$ cat src/rtl/lcd_pkg.sv
// Shared types and constants for the LCD text path: display line type,
// ASCII constants, formatter state encoding and the BCD adjust helper.
package lcd_pkg;

    typedef logic [0:31][7:0] lcd_line_t;

    localparam logic [7:0] ASCII_SPACE = 8'h20;
    localparam logic [7:0] ASCII_ZERO  = 8'h30;

    typedef enum logic [1:0] {
        IDLE  = 2'd0,
        CONV  = 2'd1,
        WRITE = 2'd2
    } fmt_state_t;

    // Double-dabble correction: every BCD nibble >= 5 gets +3 before the shift.
    function automatic logic [19:0] bcd_adjust(input logic [19:0] bcd);
        logic [19:0] adj;
        logic [3:0]  nib;
        adj = 20'd0;
        for (int i = 0; i < 5; i++) begin
            nib = bcd[4*i +: 4];
            if (nib >= 4'd5) begin
                adj[4*i +: 4] = nib + 4'd3;
            end else begin
                adj[4*i +: 4] = nib;
            end
        end
        return adj;
    endfunction

endpackage

$ cat src/rtl/lcd_bin2bcd.sv
// Sequential 16-bit binary to 5-digit BCD converter, one bit per clock.
// done is high during the cycle whose closing edge performs the 16th shift.
module lcd_bin2bcd
    import lcd_pkg::*;
(
    input  logic        clk,
    input  logic        reset,
    input  logic        start,
    input  logic [15:0] bin,
    output logic [19:0] bcd,
    output logic        done
);

    logic [19:0] bcd_r;
    logic [15:0] shift_r;
    logic [3:0]  cnt_r;
    logic        active_r;
    logic        done_r;
    logic [19:0] adj_s;

    // Nibble correction applied ahead of each shift
    always_comb begin
        adj_s = bcd_adjust(bcd_r);
    end

    // Conversion shift register and cycle counter
    always_ff @(posedge clk) begin
        if (!reset) begin
            bcd_r    <= 20'd0;
            shift_r  <= 16'd0;
            cnt_r    <= 4'd0;
            active_r <= 1'b0;
            done_r   <= 1'b0;
        end else if (start) begin
            bcd_r    <= 20'd0;
            shift_r  <= bin;
            cnt_r    <= 4'd0;
            active_r <= 1'b1;
            done_r   <= 1'b0;
        end else if (active_r) begin
            bcd_r    <= {adj_s[18:0], shift_r[15]};
            shift_r  <= {shift_r[14:0], 1'b0};
            cnt_r    <= cnt_r + 4'd1;
            active_r <= (cnt_r != 4'd15);
            done_r   <= (cnt_r == 4'd14);
        end else begin
            done_r   <= 1'b0;
        end
    end

    assign bcd  = bcd_r;
    assign done = done_r;

endmodule

$ cat src/rtl/lcd_text_builder.sv
// 32-character display buffer fed by a direct write port and a decimal
// number formatter that writes 5 ASCII digits starting at a chosen index.
module lcd_text_builder
    import lcd_pkg::*;
#(
    parameter int         BLANK_ZEROS = 1,
    parameter logic [7:0] RESET_CHAR  = 8'h20
) (
    input  logic        clk,
    input  logic        reset,
    input  logic        wr_en,
    input  logic [4:0]  wr_addr,
    input  logic [7:0]  wr_data,
    input  logic        start,
    input  logic [15:0] value,
    input  logic [4:0]  field_pos,
    output logic        busy,
    output logic        done,
    output lcd_line_t   ASCII
);

    fmt_state_t  state_r, state_nx_s;
    logic [2:0]  k_r, k_nx_s;
    logic [4:0]  pos_r;
    logic        busy_r, busy_nx_s;
    logic        done_r, done_nx_s;
    logic        accept_s;
    logic        fmt_we_s;
    logic [4:0]  fmt_addr_s;
    logic [7:0]  fmt_char_s;
    logic [19:0] bcd_s;
    logic        conv_done_s;
    lcd_line_t   ascii_r;

    // Digit k of the BCD word; leading zeros may be shown as blanks
    function automatic logic [7:0] digit_char(input logic [19:0] bcd,
                                              input logic [2:0]  k,
                                              input logic        blank_en);
        logic [3:0] nib;
        logic       upper_zero;
        nib        = bcd[{k, 2'b00} +: 4];
        upper_zero = ((bcd >> ({k, 2'b00} + 5'd4)) == 20'd0);
        if (blank_en && (nib == 4'd0) && upper_zero && (k != 3'd0)) begin
            return ASCII_SPACE;
        end else begin
            return ASCII_ZERO + {4'd0, nib};
        end
    endfunction

    lcd_bin2bcd u_bin2bcd (
        .clk   (clk),
        .reset (reset),
        .start (accept_s),
        .bin   (value),
        .bcd   (bcd_s),
        .done  (conv_done_s)
    );

    // Formatter next-state and write-phase decode
    always_comb begin
        state_nx_s = state_r;
        k_nx_s     = k_r;
        busy_nx_s  = busy_r;
        done_nx_s  = 1'b0;
        accept_s   = 1'b0;
        fmt_we_s   = 1'b0;
        fmt_addr_s = pos_r + {2'b00, 3'd4 - k_r};
        fmt_char_s = digit_char(bcd_s, k_r, BLANK_ZEROS != 0);
        case (state_r)
            IDLE: begin
                if (start) begin
                    accept_s   = 1'b1;
                    state_nx_s = CONV;
                    k_nx_s     = 3'd4;
                    busy_nx_s  = 1'b1;
                end else begin
                    busy_nx_s  = 1'b0;
                end
            end
            CONV: begin
                if (conv_done_s) begin
                    state_nx_s = WRITE;
                end else begin
                    state_nx_s = CONV;
                end
            end
            WRITE: begin
                fmt_we_s = 1'b1;
                if (k_r == 3'd0) begin
                    state_nx_s = IDLE;
                    busy_nx_s  = 1'b0;
                    done_nx_s  = 1'b1;
                end else begin
                    k_nx_s     = k_r - 3'd1;
                end
            end
            default: begin
                state_nx_s = IDLE;
                busy_nx_s  = 1'b0;
            end
        endcase
    end

    // Formatter state, digit index and status registers
    always_ff @(posedge clk) begin
        if (!reset) begin
            state_r <= IDLE;
            k_r     <= 3'd0;
            pos_r   <= 5'd0;
            busy_r  <= 1'b0;
            done_r  <= 1'b0;
        end else begin
            state_r <= state_nx_s;
            k_r     <= k_nx_s;
            busy_r  <= busy_nx_s;
            done_r  <= done_nx_s;
            if (accept_s) begin
                pos_r <= field_pos;
            end else begin
                pos_r <= pos_r;
            end
        end
    end

    // Display buffer; the later formatter assignment wins an index collision
    always_ff @(posedge clk) begin
        if (!reset) begin
            ascii_r <= {32{RESET_CHAR}};
        end else begin
            if (wr_en) begin
                ascii_r[wr_addr] <= wr_data;
            end
            if (fmt_we_s) begin
                ascii_r[fmt_addr_s] <= fmt_char_s;
            end
        end
    end

    assign busy  = busy_r;
    assign done  = done_r;
    assign ASCII = ascii_r;

endmodule

$ cat config.mk
export PLATFORM = ihp-sg13g2
export DESIGN_NAME = lcd_text_builder
export DESIGN_NICKNAME = d
export VERILOG_FILES = /design/src/rtl/lcd_pkg.sv /design/src/rtl/lcd_bin2bcd.sv /design/src/rtl/lcd_text_builder.sv
export SDC_FILE = /design/constraint.sdc
export NUM_CORES = 1
export LEC_CHECK = 0
export BUFFER_PORTS_ARGS = -buffer_cell sg13g2_buf_2
export CORE_ASPECT_RATIO = 1.25
export CORE_MARGIN = 22
export CORE_UTILIZATION = 50
export CTS_CLUSTER_SIZE = 4
export DETAILED_ROUTE_END_ITERATION = 6
export GPL_TIMING_DRIVEN = 0
export MAX_ROUTING_LAYER = Metal4
export PLACE_DENSITY = 0.84
export SYNTH_ARGS = -nofsm -noshare
export SYNTH_HDL_FRONTEND = slang
export SYNTH_SLANG_ARGS = --single-unit
$ cat constraint.sdc
create_clock -name clk -period 1.6 [get_ports clk]
set_clock_uncertainty 0.1 [all_clocks]
set_input_delay 0.48 -clock clk [delete_from_list [all_inputs] [get_ports clk]]
set_output_delay 0.48 -clock clk [all_outputs]
set_load 0.01 [all_outputs]
==> results.py <==
metrics = {
    "detailed_routing": {
        "antenna_violating_nets_post_route": 0,
        "detail_route.vias_per_cell": 7.23,
        "drc": 0,
        "num_vias": 22056,
        "wl_metal4_um": 24800,
        "drt-wirelength-per-cell_um": 42.5,
        "detail_route.wirelength.metal2_um": 56300,
        "drt-pass1-iter-count": 5,
        "dr.first_iter.drc_count": 3206,
        "detailroute.wirelength.metal3_um": 48500,
        "drt-total-wl_um": 130000,
    },
    "final_layout": {
        "commonest_non_fill_non_tap_cell_in_the_layout": "sg13g2_buf_2",
        "area_growth_syn_to_layout_pct": 45.5,
        "stdcell_area_sq_mm": 0.0486,
        "post_route_cells_drive_above_1_share": 0.314,
        "n_antenna_cell": 0,
        "final_net_count": 3088,
        "most-common-layout-cells": "452 x sg13g2_buf_2, 310 x sg13g2_tiehi, 306 x sg13g2_dfrbpq_1",
        "post-route-util": 0.732,
    },
    "clocking": {
        "clock_insertion_delay_at_the_later_pin_of_the_skew_report_ps": 320,
        "hold_buffers": 0,
        "clock_tree.buffer_depth": 3,
        "numCtsBuffers": 95,
        "cts_sinks": 310,
        "worst_setup_hold_path_clk_slew_ps": 20,
        "clock_tree.htree_level_count": 4,
        "clock_tree.root_cell": "sg13g2_buf_16",
        "cts_tree": "done",
    },
    "pwr": {
        "relative_contribution_of_combinational_cells_to_total_power": 0.074,
        "vdd.ir_drop.worst_mv": 12.2,
        "pwr-share-clk": 0.495,
        "finalPower_uw": 24700,
        "p_switching_uw": 4690,
        "leakagePower_uw": 1.64,
        "power.share.switching": 0.190,
        "power.sequential.fraction": 0.431,
        "power_per_cell_area_mw_per_mm2": 509,
        "cell_internal_pwr_uw": 20100,
    },
    "grt": {
        "grt_util_all_layers": 0.217,
        "first_global_vias": 19005,
        "wire_length_of_the_first_global_routing_pass_um": 161000,
        "grt_max_degree": 17,
        "number_of_antenna_violations_at_the_first_check_in_global_routing": 0,
        "grt_overflow_total": 0,
    },
    "synth": {
        "syn_avg_cell_area_sq_um": 16.6,
        "synthMuxAreaShare": 0.105,
        "syn-instance-count": 2008,
        "synth_xor_xnor_area_share": 0.00696,
        "synth_seq_cells": 310,
        "synth-simple-area-share": 0.223,
        "yosysWarningCount": 1,
        "post_synth_instance_area_sq_mm": 0.0334,
        "combinational_family_with_the_most_area_after_synthesis": "simple AND/OR/NAND/NOR gates",
        "synth-seq-area-share": 0.455,
        "postSynth.topFlopCell": "sg13g2_dfrbpq_1",
        "ys_types": 35,
        "compound_gate_fraction_of_synth_area": 0.124,
    },
    "die": {
        "die_h_um": 333,
        "floorplan.core_area_sq_mm": 0.0663,
        "die_width_um": 275,
        "placementRows": 76,
        "tapcell.inserted": 0,
        "top_level_ports": 296,
        "start_util": 0.503,
        "dieArea_sq_mm": 0.0916,
    },
    "timing": {
        "fanout_violations": 1,
        "final.period_utilization": 1.21,
        "report.final.setup_viol": 267,
        "worst-slew-pin-transition_ps": 438,
        "finalWorstSetupSlack_ps": -335,
        "hold_viol": 0,
        "fmaxAchievable_ghz": 0.517,
        "slew_viol_final": 0,
        "relSlewSlack": 0.825,
        "period_needed_ps": 1940,
        "post_route_setup_tns_ps": -54760,
        "rsz0062_at_grt": "true",
    },
    "critical_path": {
        "critPathSlowestCell": "sg13g2_dfrbpq_2",
        "worst-setup-path-type": "reg -> reg",
        "path_buf_inv": 6,
        "critical-path-top-delay-family": "buffers and inverters",
        "critical_path.max_fanout": 7,
        "worst-endpoint-required_ps": 1700,
        "crit_chain": "nand2b_2 > and3_1 > buf_1 > a21oi_2 > buf_8 > buf_16 > nor3_2 > buf_8 > buf_1 > o21ai_1 > buf_2 > mux2_1",
        "critical_path.endpoint_type": "register",
        "timing.critical_path.from_type": "register",
        "arrival_ps": 2030,
        "max_stage_delay_ps": 240,
    },
    "run_status": {
        "violations": "fanout limit, setup timing",
        "run_status": "finished with violations",
    },
    "placement": {
        "placement.setup.worst_slack_ps": -953,
        "placed_cell_area_sq_mm": 0.0393,
        "numPortBuffers": 282,
        "detailedPlacementHpwl_um": 80100,
        "gpl.final_weighted_congestion": 0.709,
    },
    "worst_hold_path": {
        "timing.hold.worst.class": "reg -> reg",
    },
    "job": {
        "max_cap_viol_count": 0,
    },
}
synth_stat cells (37+ instances only):
cell,n,area (sq um)
sg13g2_buf_1,127,922
sg13g2_nor2b_1,50,454
sg13g2_nand3_1,79,717
sg13g2_nor3_2,61,996
sg13g2_nand2_1,141,1020
sg13g2_dfrbpq_1,310,15200
sg13g2_nor3_1,129,1170
sg13g2_o21ai_1,114,1030
sg13g2_a221oi_1,40,581
sg13g2_mux2_1,189,3430
sg13g2_buf_2,106,962
sg13g2_a21oi_1,216,1960
sg13g2_buf_4,37,537
sg13g2_nor2_1,62,450
sg13g2_nand2b_1,125,1130
stage by stage:
step / std cells / hold slack (ps)
global route: 3051 / 196
CTS: 2958 / 196
global placement: 2599 / 200
detailed placement: 2754 / 207
floorplan: 2317 / 179
finish: 3051 / 214
final timing paths:
kind | slack (ps) | end | depth (start not counted) | startpoint
max reg2reg | -340 | ASCII[80] | 12 | k_r[1]
max | -340 | ASCII[80] | 12 | k_r[1]
min | 210 | u_bin2bcd.done | 2 | u_bin2bcd.cnt_r[3]
min reg2reg | 210 | u_bin2bcd.done | 2 | u_bin2bcd.cnt_r[3]
power by group through the flow:
stage / clock, uW / combinational (uW) / sequential, uW
after global routing: 12500 / 1910 / 10700
after CTS: 12000 / 1570 / 10700
final: 12200 / 1830 / 10700
after detailed placement: 0 / 1360 / 10700
after global placement: 0 / 1210 / 10700
after floorplan: 0 / 796 / 10700
state kept, by name, indices dropped and copies added (netlist names):
| signal | flops |
|---|---|
| pos_r | 5 |
| done | 1 |
| ASCII | 256 |
| state_r | 2 |
| busy | 1 |
| u_bin2bcd.active_r | 1 |
| u_bin2bcd.shift_r | 16 |
| k_r | 3 |
| u_bin2bcd.done | 1 |
| u_bin2bcd.bcd | 20 |
| u_bin2bcd.cnt_r | 4 |
worst register-to-register path: stages (launching register included):
cell,delay (ps)
sg13g2_dfrbpq_2,240
sg13g2_nand2b_2,120
sg13g2_and3_1,180
sg13g2_buf_1,100
sg13g2_a21oi_2,140
sg13g2_buf_8,120
sg13g2_buf_16,70
sg13g2_nor3_2,50
sg13g2_buf_8,90
sg13g2_buf_1,70
sg13g2_o21ai_1,180
sg13g2_buf_2,180
sg13g2_mux2_1,180
cells by family (layout without fill, tap and decap cells):
group,after synthesis,in the layout
buffers and inverters,302,1036
muxes,191,191
xor gates and xnor gates,16,16
AOI/OAI and AO/OA,412,412
DFF,310,310
and+or+nand+nor,776,776
other,1,310
per-layer routing:
| metal | up-vias | share of wire | track usage |
|---|---|---|---|
| Metal5 | - | 0 | - |
| Metal4 | 0 | 0.19 | 0.0383 |
| Metal3 | 2698 | 0.37 | 0.213 |
| Metal2 | 10377 | 0.43 | 0.402 |
| Metal1 | 8981 | - | - |
layout make-up:
cell class	instances	area, sq um
inverters	19	111
clock inverters	1	7.26
repair buffers	651	7420
tie cells	310	2250
multi-input cells	1395	16000
fillers	2451	17800
plain buffers	268	3160
clock buffers	97	4400
flip-flops and latches	310	15200
timing repair:
action,in CTS,in global routing
setup buffers,120,100
endpoints found under the setup margin,280,285
cloned,0,0
pin swaps,111,108
resized for setup,302,160
Power figures use the tool's default switching activity.
